--- config.mk ---
export PLATFORM = asap7
export DESIGN_NAME = apb_onrdwr_regs
export DESIGN_NICKNAME = d
export VERILOG_FILES = /design/src/rtl/apb_onrdwr_regs.sv
export SDC_FILE = /design/constraint.sdc
export NUM_CORES = 1
export LEC_CHECK = 0
export BUFFER_PORTS_ARGS = -buffer_cell BUFx2_ASAP7_75t_R
export CAP_MARGIN = 0
export CORE_ASPECT_RATIO = 1.1
export CORE_UTILIZATION = 40
export CORNER = TC
export DETAILED_ROUTE_END_ITERATION = 8
export GPL_ROUTABILITY_DRIVEN = 0
export PLACE_DENSITY_LB_ADDON = 0.05
export SLEW_MARGIN = 20
export SYNTH_ARGS = -nofsm -noshare
export SYNTH_HDL_FRONTEND = slang
export SYNTH_SLANG_ARGS = --single-unit
--- constraint.sdc ---
# times in ps, capacitances in fF
create_clock -name clk -period 705 [get_ports clk]
set_input_delay 35.25 -clock clk [delete_from_list [all_inputs] [get_ports clk]]
set_output_delay 35.25 -clock clk [all_outputs]
set_load 10 [all_outputs]
--- src/rtl/apb_onrdwr_regs.sv ---
// apb_onrdwr_regs: APB4 register slave with per-register access side effects.
// Ports: clk/rst, s_apb_* APB4 slave, hw_set sticky-set in, reg_q/rd_pulse/wr_pulse out.
module apb_onrdwr_regs #(
   parameter int                  ADDR_WIDTH  = 6,
   parameter int                  N_REGS      = 8,
   parameter logic [3*N_REGS-1:0] MODES       = '0,
   parameter int                  WAIT_STATES = 0
) (
   input  logic                   clk,
   input  logic                   rst,
   input  logic                   s_apb_psel,
   input  logic                   s_apb_penable,
   input  logic                   s_apb_pwrite,
   input  logic [2:0]             s_apb_pprot,
   input  logic [ADDR_WIDTH-1:0]  s_apb_paddr,
   input  logic [31:0]            s_apb_pwdata,
   input  logic [3:0]             s_apb_pstrb,
   output logic                   s_apb_pready,
   output logic [31:0]            s_apb_prdata,
   output logic                   s_apb_pslverr,
   input  logic [32*N_REGS-1:0]   hw_set,
   output logic [32*N_REGS-1:0]   reg_q,
   output logic [N_REGS-1:0]      rd_pulse,
   output logic [N_REGS-1:0]      wr_pulse
);

   localparam int IW = ADDR_WIDTH - 2;

   logic [IW-1:0]               idx;
   logic                        in_range;
   logic                        access;
   logic                        done;
   logic                        rd_done;
   logic                        wr_done;
   logic [2:0]                  cnt;
   logic [N_REGS-1:0]           sel_dec;
   logic [N_REGS-1:0]           rd_hit;
   logic [N_REGS-1:0]           wr_hit;
   logic [N_REGS-1:0][31:0]     regs;
   logic [N_REGS-1:0][31:0]     regs_d;
   logic [N_REGS-1:0][31:0]     hw;
   logic [31:0]                 rd_val;
   logic                        unused_bits;

   assign unused_bits = ^{s_apb_pprot, s_apb_paddr[1:0]};

   assign idx      = s_apb_paddr[ADDR_WIDTH-1:2];
   assign in_range = (32'(idx) < 32'(N_REGS));
   assign access   = s_apb_psel & s_apb_penable;

   // Gated by rst so an abandoned transfer never completes during reset.
   assign s_apb_pready = ~rst & access & (cnt == 3'(WAIT_STATES));
   assign done         = s_apb_pready;
   assign rd_done      = done & ~s_apb_pwrite & in_range;
   assign wr_done      = done & s_apb_pwrite & in_range;

   assign hw    = hw_set;
   assign reg_q = regs;

   always_comb begin
      sel_dec = '0;
      for (int i = 0; i < N_REGS; i++) begin
         sel_dec[i] = (idx == IW'(i));
      end
   end

   assign rd_hit = sel_dec & {N_REGS{rd_done}};
   assign wr_hit = sel_dec & {N_REGS{wr_done}};

   always_comb begin
      rd_val = '0;
      for (int i = 0; i < N_REGS; i++) begin
         if (sel_dec[i]) rd_val = regs[i];
      end
   end

   assign s_apb_prdata  = rd_done ? rd_val : '0;
   assign s_apb_pslverr = done & ~in_range;

   // Software effect first, then hw_set ORed last so hardware wins.
   always_comb begin
      regs_d = regs;
      for (int i = 0; i < N_REGS; i++) begin
         if (wr_hit[i]) begin
            for (int b = 0; b < 4; b++) begin
               if (s_apb_pstrb[b]) begin
                  case (MODES[3*i +: 3])
                     3'd3:    regs_d[i][8*b +: 8] = regs[i][8*b +: 8] & ~s_apb_pwdata[8*b +: 8];
                     3'd4:    regs_d[i][8*b +: 8] = regs[i][8*b +: 8] | s_apb_pwdata[8*b +: 8];
                     default: regs_d[i][8*b +: 8] = s_apb_pwdata[8*b +: 8];
                  endcase
               end
            end
         end else if (rd_hit[i]) begin
            case (MODES[3*i +: 3])
               3'd1:    regs_d[i] = '0;
               3'd2:    regs_d[i] = '1;
               default: regs_d[i] = regs[i];
            endcase
         end
         regs_d[i] = regs_d[i] | hw[i];
      end
   end

   always_ff @(posedge clk or posedge rst) begin
      if (rst) begin
         cnt <= '0;
      end else if (~s_apb_psel | done) begin
         cnt <= '0;
      end else if (access) begin
         cnt <= cnt + 3'd1;
      end
   end

   always_ff @(posedge clk or posedge rst) begin
      if (rst) begin
         regs     <= '0;
         rd_pulse <= '0;
         wr_pulse <= '0;
      end else begin
         regs     <= regs_d;
         rd_pulse <= rd_hit;
         wr_pulse <= wr_hit;
      end
   end

endmodule
==> results.yml, run 1 <==
clock_tree:
  cts_root_buf: "BUFx8"
  cts_sinks: 275
  cts_buffers: 18
  cts_resized: 0
  htree_levels: 1
  clk_latency_ps: 88
  path_clk_slew_ps: 17
  postCtsSetupBuffers: 0
  hold_buffers: 543
  cts_tree: "done"
  cts.path.max_buffers: 3
timing:
  rsz0062_at_grt: "no"
  worst_pin_slew_ps: 324.3
  clock.fmax_mhz: 1823
  maxSlewViolCount: 22
  setup_viol: 0
  relSlewSlack_pct: -1.343
  fin_crit_sh_pct: 77.83
  whs_ps: 4.515
  report.final.hold_viol_count: 0
  setup_tns_ps: 0
  clock_skew_ps: 7.477
  period_needed_ps: 548.7
routing:
  dr_wl_m4_mm: 1.155
  routed_wl_mm: 8.332
  viasPerCell: 6.634
  wl_per_cell_um: 2.519
  drtPass1Iterations: 4
  drt_iter0_drc: 332
  wl_m3_mm: 3.865
  vias: 21945
  antenna_left: 0
  drcViolationCount: 0
  route.layer.m2.wl_mm: 2.862
power_and_ir_drop:
  p_sw_mw: 0.2476
  p_per_area_nw_per_um2: 2704
  p_seq_share_pct: 42.8
  swShare_pct: 27.37
  p_clk_share_pct: 40.4
  power.internal_mw: 0.6568
  power.leakage_nw: 314.5
  combinationalPowerShare_pct: 16.7
  ir_worst_vdd_mv: 1.601
job:
  max_cap_violations: 0
logic_synthesis:
  synth_seq_cells: 275
  syn_inst: 1683
  syn_area_sq_um: 229.6
  yosys.area_share.adder_pct: 0
  synth_comb_area_leader: "simple AND/OR/NAND/NOR gates"
  ys_warn_count: 1
  yosys.area_share.simple_pct: 31.70
  avgSynthCellArea_sq_um: 0.1364
  yosysUniqueCellTypes: 36
  synth-xor-area-share_pct: 0.06986
  yosysSeqAreaShare_pct: 45.41
  synth_compound_area_share_pct: 13.62
worst_setup_path:
  cp_max_fo: 20
  critPathLaunchType: "flip-flop"
  crit_arrival_ps: 513
  required_ps: 670
  worstSetupPathType: "reg2out"
  endpoint_kind: "primary output"
run_status:
  status: "finished, violations left"
  failed_checks: "max-slew violations"
final_layout:
  area_growth_pct: 45.72
  antenna_cells: 0
  final_nets: 3423
  final_core_util_pct: 59.10
  drive_gt1_share_pct: 51.70
die:
  chipHeight_um: 27.13
  core_sq_um: 566.1
  dieArea_sq_um: 673.9
  start_util_pct: 40.56
  io_pins: 612
  die_w_um: 24.84
  num_rows: 92
hold_path:
  hold_class: "in2reg"
global_routing:
  grt_pass1_vias: 20069
  grt_pass1_wl_mm: 11.96
  gr-usage-all-layers_pct: 14.40
  grt_overflow_total: 0
  grt_max_degree: 96
placed_design:
  place.port_buffers: 606
  dp_hpwl_mm: 6.065
==> cells by family after synthesis <==
kind of cell	count (synthesis)
other	1
XOR/XNOR	1
AO/OA/AOI/OAI	243
flip-flops	275
buffers and inverters	361
AND/OR/NAND/NOR	802
==> cell usage after synthesis <==
cell | count | area (sq um)
OAI21x1 | 1 | 0.1166
NAND3x2 | 1 | 0.2916
AO221x1 | 4 | 0.5832
OA22x2 | 22 | 3.208
AND3x4 | 15 | 3.062
AND4x2 | 1 | 0.1166
NOR2x1 | 199 | 17.41
INVx1 | 280 | 12.25
OAI22x1 | 10 | 1.458
BUFx3 | 23 | 2.012
TIEHIx1 | 1 | 0.04374
BUFx2 | 21 | 1.531
INVx3 | 1 | 0.07290
AND3x2 | 8 | 0.8165
BUFx6f | 30 | 4.374
OA211x2 | 10 | 1.166
BUFx4f | 1 | 0.1166
OR3x2 | 9 | 0.9185
INVx2 | 2 | 0.1166
DFFASRHQNx1 | 275 | 104.2
XOR2x2 | 1 | 0.1604
OR4x1 | 6 | 0.6124
OA21x2 | 31 | 3.164
NAND2x1 | 74 | 6.474
OR2x2 | 73 | 6.386
AO21x2 | 6 | 0.6124
AO21x1 | 71 | 6.211
AOI221x1 | 24 | 4.899
AND2x2 | 190 | 16.62
AND4x1 | 20 | 2.041
OR3x1 | 193 | 16.88
AOI22x1 | 46 | 6.707
INVx4 | 1 | 0.08748
BUFx12f | 2 | 0.5249
AOI211x1 | 18 | 3.149
AND3x1 | 13 | 1.137
==> path summary, 6_finish.rpt <==
path	from	end	slack [ps]	cells past startpoint
max	cnt[0]$_DFFE_PP0P_	s_apb_prdata[17]	156	6
min	s_apb_pwdata[5]	reg_q[101]$_DFF_PP0_	5	3
max reg2reg	cnt[0]$_DFFE_PP0P_	reg_q[18]$_DFF_PP0_	312	7
min reg2reg	reg_q[12]$_DFF_PP0_	reg_q[12]$_DFF_PP0_	87	2
max in group asynchronous	rst	reg_q[157]$_DFF_PP0_	461	6
min in group asynchronous	rst	reg_q[74]$_DFF_PP0_	24	5
==> power by group through the flow <==
stage / sequential, mW / clock (mW) / combinational [mW]
finish: 0.388 / 0.366 / 0.151
CTS: 0.388 / 0.367 / 0.145
detailed placement: 0.397 / 0 / 0.100
floorplan: 0.399 / 0 / 0.0547
global route: 0.387 / 0.381 / 0.158
global placement: 0.397 / 0 / 0.100
==> area by class of cell <==
| cell class | count | area [sq um] |
|---|---|---|
| fill | 3240 | 231.5 |
| sequential | 275 | 104.2 |
| multi-input combinational | 1046 | 104.2 |
| timing repair buffer | 1217 | 89.20 |
| inverter | 284 | 12.61 |
| tie | 275 | 12.03 |
| clock buffer | 26 | 6.532 |
| tap | 184 | 5.365 |
| clock inverter | 1 | 0.3499 |
==> flip-flops by register name, summed over array words and instances, names as in the netlist <==
| name | flops |
|---|---|
| cnt | 3 |
| rd_pulse | 8 |
| reg_q | 256 |
| wr_pulse | 8 |
==> cell usage in the layout (no fill, tap or decap), drive strengths merged, types with 4 or more instances in the layout <==
| master | synthesis | routed |
|---|---|---|
| AO21 | 77 | 77 |
| DFFASRHQN | 275 | 275 |
| NOR2 | 199 | 199 |
| AOI22 | 46 | 46 |
| OAI22 | 10 | 10 |
| TIEHI | 1 | 275 |
| OA22 | 22 | 22 |
| OR2 | 73 | 73 |
| AND2 | 190 | 190 |
| AOI221 | 24 | 24 |
| INV | 284 | 284 |
| AOI211 | 18 | 18 |
| OR4 | 6 | 6 |
| OA211 | 10 | 10 |
| BUF | 77 | 1243 |
| NAND2 | 74 | 74 |
| AO221 | 4 | 4 |
| AND4 | 21 | 21 |
| OA21 | 31 | 31 |
| AND3 | 36 | 36 |
| OR3 | 202 | 202 |
==> through the flow <==
stage          std cells  setup WS [ps]  total power [mW]  cell area, sq um
4_1_cts             3251          160.9            0.8998             330.2
5_1_grt             3308          139.3            0.9258             334.5
3_3_place_gp        2681          255.6            0.4970             283.8
6_report            3308          156.3            0.9047             334.5
2_1_floorplan       1957          109.0            0.4540             241.6
3_5_place_dp        2681          251.2            0.4973             283.8
==> routing by layer <==
layer,track usage [%],vias to the layer above
M1,-,7982
M2,31.92,11778
M3,28.50,1820
M4,5.871,363
M5,4.575,2
M6,0,0
M7,0,-
==> worst max-delay path, stage by stage, from the launching register on <==
cell         delay [ps]
DFFASRHQNx1          78
AND4x2               33
NAND3x2              43
OR3x1               124
BUFx6f               59
AOI221x1             27
BUFx2                46
Power figures use the tool's default switching activity.
==> run 2, diff against run 1 <==
clock period = 480 ps   (was 705 ps; I/O delays follow)
==> run 2 against run 1 <==
  * The run now ends clean
  * Clock-buffer cell count up 2
  * Sequential power up 46%
  * Setup slack worse by 120 ps
  * Combinational power up 50%
  * Non-clock buffer count up 194
  * Clock skew down 0.95 ps
  * Utilization up 2.6 points
  * Cell count up 5.9%
  * Sequential share of layout area down 1.3 points
  * Clock power up 38%
  * Power up 44%
  * Design area up 4.4%
  * Critical endpoint is now s_apb_prdata[1]
  * Largest power group unchanged
==> results.yml, run 2 (same netlist as run 1, synthesis figures left out) <==
run_status:
  status: "finished clean"
timing:
  setup_tns_ps: 0
  worst_pin_slew_ps: 180.8
  relSlewSlack_pct: 43.51
  period_needed_ps: 448.1
  whs_ps: 3.537
  fin_crit_sh_pct: 93.35
  clock_skew_ps: 6.531
  maxSlewViolCount: 0
  clock.fmax_mhz: 2232
  setup_viol: 0
  report.final.hold_viol_count: 0
  rsz0062_at_grt: "no"
clock_tree:
  clk_latency_ps: 85
  path_clk_slew_ps: 20
  cts.path.max_buffers: 3
  cts_buffers: 17
  cts_tree: "done"
  postCtsSetupBuffers: 0
  hold_buffers: 546
  htree_levels: 1
  cts_root_buf: "BUFx8"
  cts_sinks: 275
final_layout:
  final_common_cell: "BUFx2"
  area_growth_pct: 52.16
  largest_register_ffs: 256
  drive_gt1_share_pct: 54.55
  final_cell_mix: "BUFx2 (1395), INVx1 (280), DFFASRHQNx1 (275), TIEHIx1 (275), NOR2x1 (199)"
  final_nets: 3616
  final_cells: 3504
  final_core_util_pct: 61.71
  antenna_cells: 0
routing:
  vias: 22793
  wl_per_cell_um: 2.393
  viasPerCell: 6.505
  drtPass1Iterations: 4
  routed_wl_mm: 8.386
  drt_iter0_drc: 317
  antenna_left: 0
  drcViolationCount: 0
worst_setup_path:
  path_buf_inv: 2
  r2r_slack_ps: 85
  critPathLaunchType: "flip-flop"
  required_ps: 456
  path_cells: "AND4x2, NAND3x2, OR3x1, BUFx3, AOI221x1, BUFx2"
  r2r_start: "cnt[0]$_DFFE_PP0P_"
  slowest_stage: "DFFASRHQNx1"
  rr_worst_depth: 7
  critPathTopFamily: "simple AND/OR/NAND/NOR gates"
  endpoint_kind: "primary output"
  r2r-end: "reg_q[18]$_DFF_PP0_"
  worstSetupPathType: "reg2out"
  cp_max_fo: 22
  crit_arrival_ps: 424
  critPathMaxStageDelay_ps: 76
die:
  chipHeight_um: 27.13
  core_sq_um: 566.1
  die_w_um: 24.84
  start_util_pct: 40.56
  io_pins: 612
  dieArea_sq_um: 673.9
  num_rows: 92
power_and_ir_drop:
  power.leakage_nw: 342.4
  ir_worst_vdd_mv: 2.323
  p_total_mw: 1.301
  p_per_area_nw_per_um2: 3724
global_routing:
  grt_pass1_wl_mm: 11.85
  gr-usage-all-layers_pct: 14.30
  grt_pass1_vias: 20170
  grt_overflow_total: 0
  grt_max_degree: 110
hold_path:
  holdPathStages: 5
  holdCritStartpoint: "hw_set[217]"
  min_delay_worst_endpoint: "reg_q[217]$_DFF_PP0_"
  hold_class: "in2reg"
placed_design:
  place.port_buffers: 606
  dp_hpwl_mm: 6.084
  placed_cells_incl_taps: 2690
job:
  max_cap_violations: 0
run 2: final cells by class:
class	count	area, sq um
tie cells	275	12.03
repair buffers	1411	104.6
well taps	184	5.365
clock buffers	28	6.153
fillers	3270	216.7
multi-input cells	1046	104.2
clock inverters	1	0.07290
inverters	284	12.61
flip-flops and latches	275	104.2
run 2: where the power goes:
group | total, mW | internal [mW] | leakage (nW) | switching, mW
sequential | 0.568 | 0.567 | 55.9 | 0.00105
combinational | 0.227 | 0.116 | 277 | 0.111
clock | 0.506 | 0.261 | 9.29 | 0.245
run 2: metrics by stage:
step,cell area (sq um),setup slack [ps]
finish,349.3,31.93
global route,349.3,17.71
CTS,330.8,37.00
detailed placement,284.7,104.5
global placement,284.7,107.6
floorplan,241.6,27.25
run 2: worst max path at each step:
stage,from,to,cells past startpoint
final,cnt[0]$_DFFE_PP0P_,s_apb_prdata[1],6
after global routing,cnt[0]$_DFFE_PP0P_,s_apb_prdata[1],6
after CTS,cnt[0]$_DFFE_PP0P_,s_apb_prdata[29],6
after detailed placement,cnt[0]$_DFFE_PP0P_,reg_q[18]$_DFF_PP0_,6
after global placement,s_apb_paddr[2],s_apb_prdata[15],8
after floorplan,rst,s_apb_prdata[23],7
run 2: worst register-to-register path, stage delays in order, from the launching register on:
cell and delay (ps):
DFFASRHQNx1 76, AND4x2 49, NAND3x2 28, INVx4 52, AND3x1 91, OR2x2 44
AO21x1 19, BUFx2 17
run 2: per-layer routing:
layer,track usage [%],wire (um),vias to the layer above
M4,5.531,1137,359
M3,29.04,3990,1791
M1,-,-,8371
M2,31.23,2850,12264
M5,4.384,402,6
M7,0,4,-
M6,0,0,2
==> run 3, diff against run 2 <==
CORE_ASPECT_RATIO = 2   (was 1.1)
==> run 3 against run 2 <==
  * Critical path depth unchanged
  * Combinational power is essentially flat
  * Routed wire length up 0.55%
  * Global-route usage is 0.12 points higher
  * Design area increased by 0.18%
  * Sequential share of layout area is 0.053 points lower
  * Critical path type unchanged
  * Largest cell class is now sequential cells
==> results.yml, run 3 (same netlist as run 1, synthesis figures left out) <==
run_status:
  status: "finished clean"
die:
  core_sq_um: 570.4
  start_util_pct: 40.25
  chipHeight_um: 35.88
  io_pins: 612
  dieArea_sq_um: 679.6
  num_rows: 125
  die_w_um: 18.94
timing:
  clock_skew_ps: 8.303
  whs_ps: 3.675
  setup_tns_ps: 0
  relSlewSlack_pct: 34.95
  period_needed_ps: 438.8
  setup_ws_ps: 41.24
  report.final.hold_viol_count: 0
  rsz0062_at_grt: "no"
  setup_viol: 0
  maxSlewViolCount: 0
  fin_crit_sh_pct: 91.41
  clock.fmax_mhz: 2279
  worst_pin_slew_ps: 208.2
routing:
  drtPass1Iterations: 4
  drt_iter0_drc: 415
  routed_wl_mm: 8.432
  viasPerCell: 6.360
  drcViolationCount: 0
  wl_per_cell_um: 2.369
  vias: 22642
  antenna_left: 0
power_and_ir_drop:
  ir_worst_vdd_mv: 2.707
  power.leakage_nw: 340.6
  p_per_area_nw_per_um2: 3610
job:
  max_cap_violations: 0
worst_setup_path:
  cp_max_fo: 19
  critPathLaunchType: "flip-flop"
  worstSetupPathType: "reg2out"
  endpoint_kind: "primary output"
  slowest_stage: "DFFASRHQNx1"
  path_cells: "AND4x2, NAND3x2, OR3x1, BUFx3, AOI221x1, BUFx2"
  critPathMaxStageDelay_ps: 76
  required_ps: 456
  crit_arrival_ps: 415
final_layout:
  area_growth_pct: 52.43
  drive_gt1_share_pct: 54.41
  final_cell_mix: "BUFx2 (1387), INVx1 (280), DFFASRHQNx1 (275), TIEHIx1 (275), NOR2x1 (199)"
  final_nets: 3609
  antenna_cells: 0
  final_core_util_pct: 61.35
  final_common_cell: "BUFx2"
  fillers: 3382
  largest_register_ffs: 256
clock_tree:
  cts_resized: 0
  cts_tree: "done"
  cts_root_buf: "BUFx8"
  clk_latency_ps: 84
  cts.path.max_buffers: 3
  path_clk_slew_ps: 22
  htree_levels: 1
  cts_sinks: 275
  cts_buffers: 15
global_routing:
  grt_pass1_vias: 20409
  gr-usage-all-layers_pct: 14.42
  grt_pass1_wl_mm: 12.08
  grt_max_degree: 131
  grt_overflow_total: 0
hold_path:
  hold_class: "in2reg"
placed_design:
  place.port_buffers: 606
  pre_cts_ws_ps: 79.63
  dp_hpwl_mm: 6.002
==> run 3: changes by cell type in the layout (fill, tap and decap cells not counted), sizes merged <==
cell	before	now
BUF	1439	1429
==> run 3: cell type report <==
| class | instances | area [sq um] | share of cell area [%] |
|---|---|---|---|
| timing repair buffer | 1406 | 104.1 | 29.73 |
| tie | 275 | 12.03 | 3.437 |
| clock buffer | 23 | 5.424 | 1.550 |
| inverter | 284 | 12.61 | 3.604 |
| tap | 250 | 7.290 | 2.083 |
| multi-input combinational | 1046 | 104.2 | 29.78 |
| clock inverter | 1 | 0.08748 | 0.02500 |
| sequential | 275 | 104.2 | 29.79 |
==> run 3: power by group <==
| group | switching [mW] | leakage [nW] | internal, mW |
|---|---|---|---|
| Sequential | 0.00106 | 55.9 | 0.566 |
| Combinational | 0.111 | 276 | 0.115 |
| Clock | 0.237 | 8.32 | 0.234 |
==> run 3: path summary, 6_finish.rpt <==
check / endpoint / depth (start not counted) / slack (ps) / start
worst max-delay path: s_apb_prdata[13] / 6 / 41 / cnt[0]$_DFFE_PP0P_
worst min register to register: reg_q[83]$_DFF_PP0_ / 2 / 87 / reg_q[83]$_DFF_PP0_
worst max register to register: reg_q[16]$_DFF_PP0_ / 7 / 78 / cnt[0]$_DFFE_PP0P_
worst min-delay path: reg_q[197]$_DFF_PP0_ / 5 / 4 / hw_set[197]
max in group asynchronous: reg_q[36]$_DFF_PP0_ / 6 / 334 / rst
min in group asynchronous: reg_q[18]$_DFF_PP0_ / 5 / 17 / rst
==> run 3: critical path: cells and delay by family (launching register included) <==
family,cells,cell delay [ps]
AO/OA/AOI/OAI,1,31
flip-flops,1,76
buffers and inverters,2,91
AND/OR/NAND/NOR,3,118
==> run 3: through the flow <==
stage / std cells / power [mW] / area (sq um)
final: 3560 / 1.263 / 349.9
after CTS: 3339 / 1.242 / 333.0
after floorplan: 1957 / 0.6648 / 241.6
after global routing: 3560 / 1.296 / 349.9
after detailed placement: 2756 / 0.7296 / 286.7
after global placement: 2756 / 0.7289 / 286.7
==> run 3: layer usage <==
| layer | global-route usage [%] | wire length, um | up-vias |
|---|---|---|---|
| M1 | - | - | 8354 |
| M2 | 31.46 | 2864 | 12239 |
| M3 | 29.94 | 4115 | 1792 |
| M4 | 6.558 | 1214 | 257 |
| M5 | 2.529 | 238 | 0 |
| M6 | 0 | 0 | 0 |
| M7 | 0 | 0 | - |
==> run 3: repair_timing <==
| item | CTS | global route |
|---|---|---|
| setup buffers | 0 | 0 |
| hold endpoints to repair | 292 | 77 |
| hold buffers | 559 | 218 |
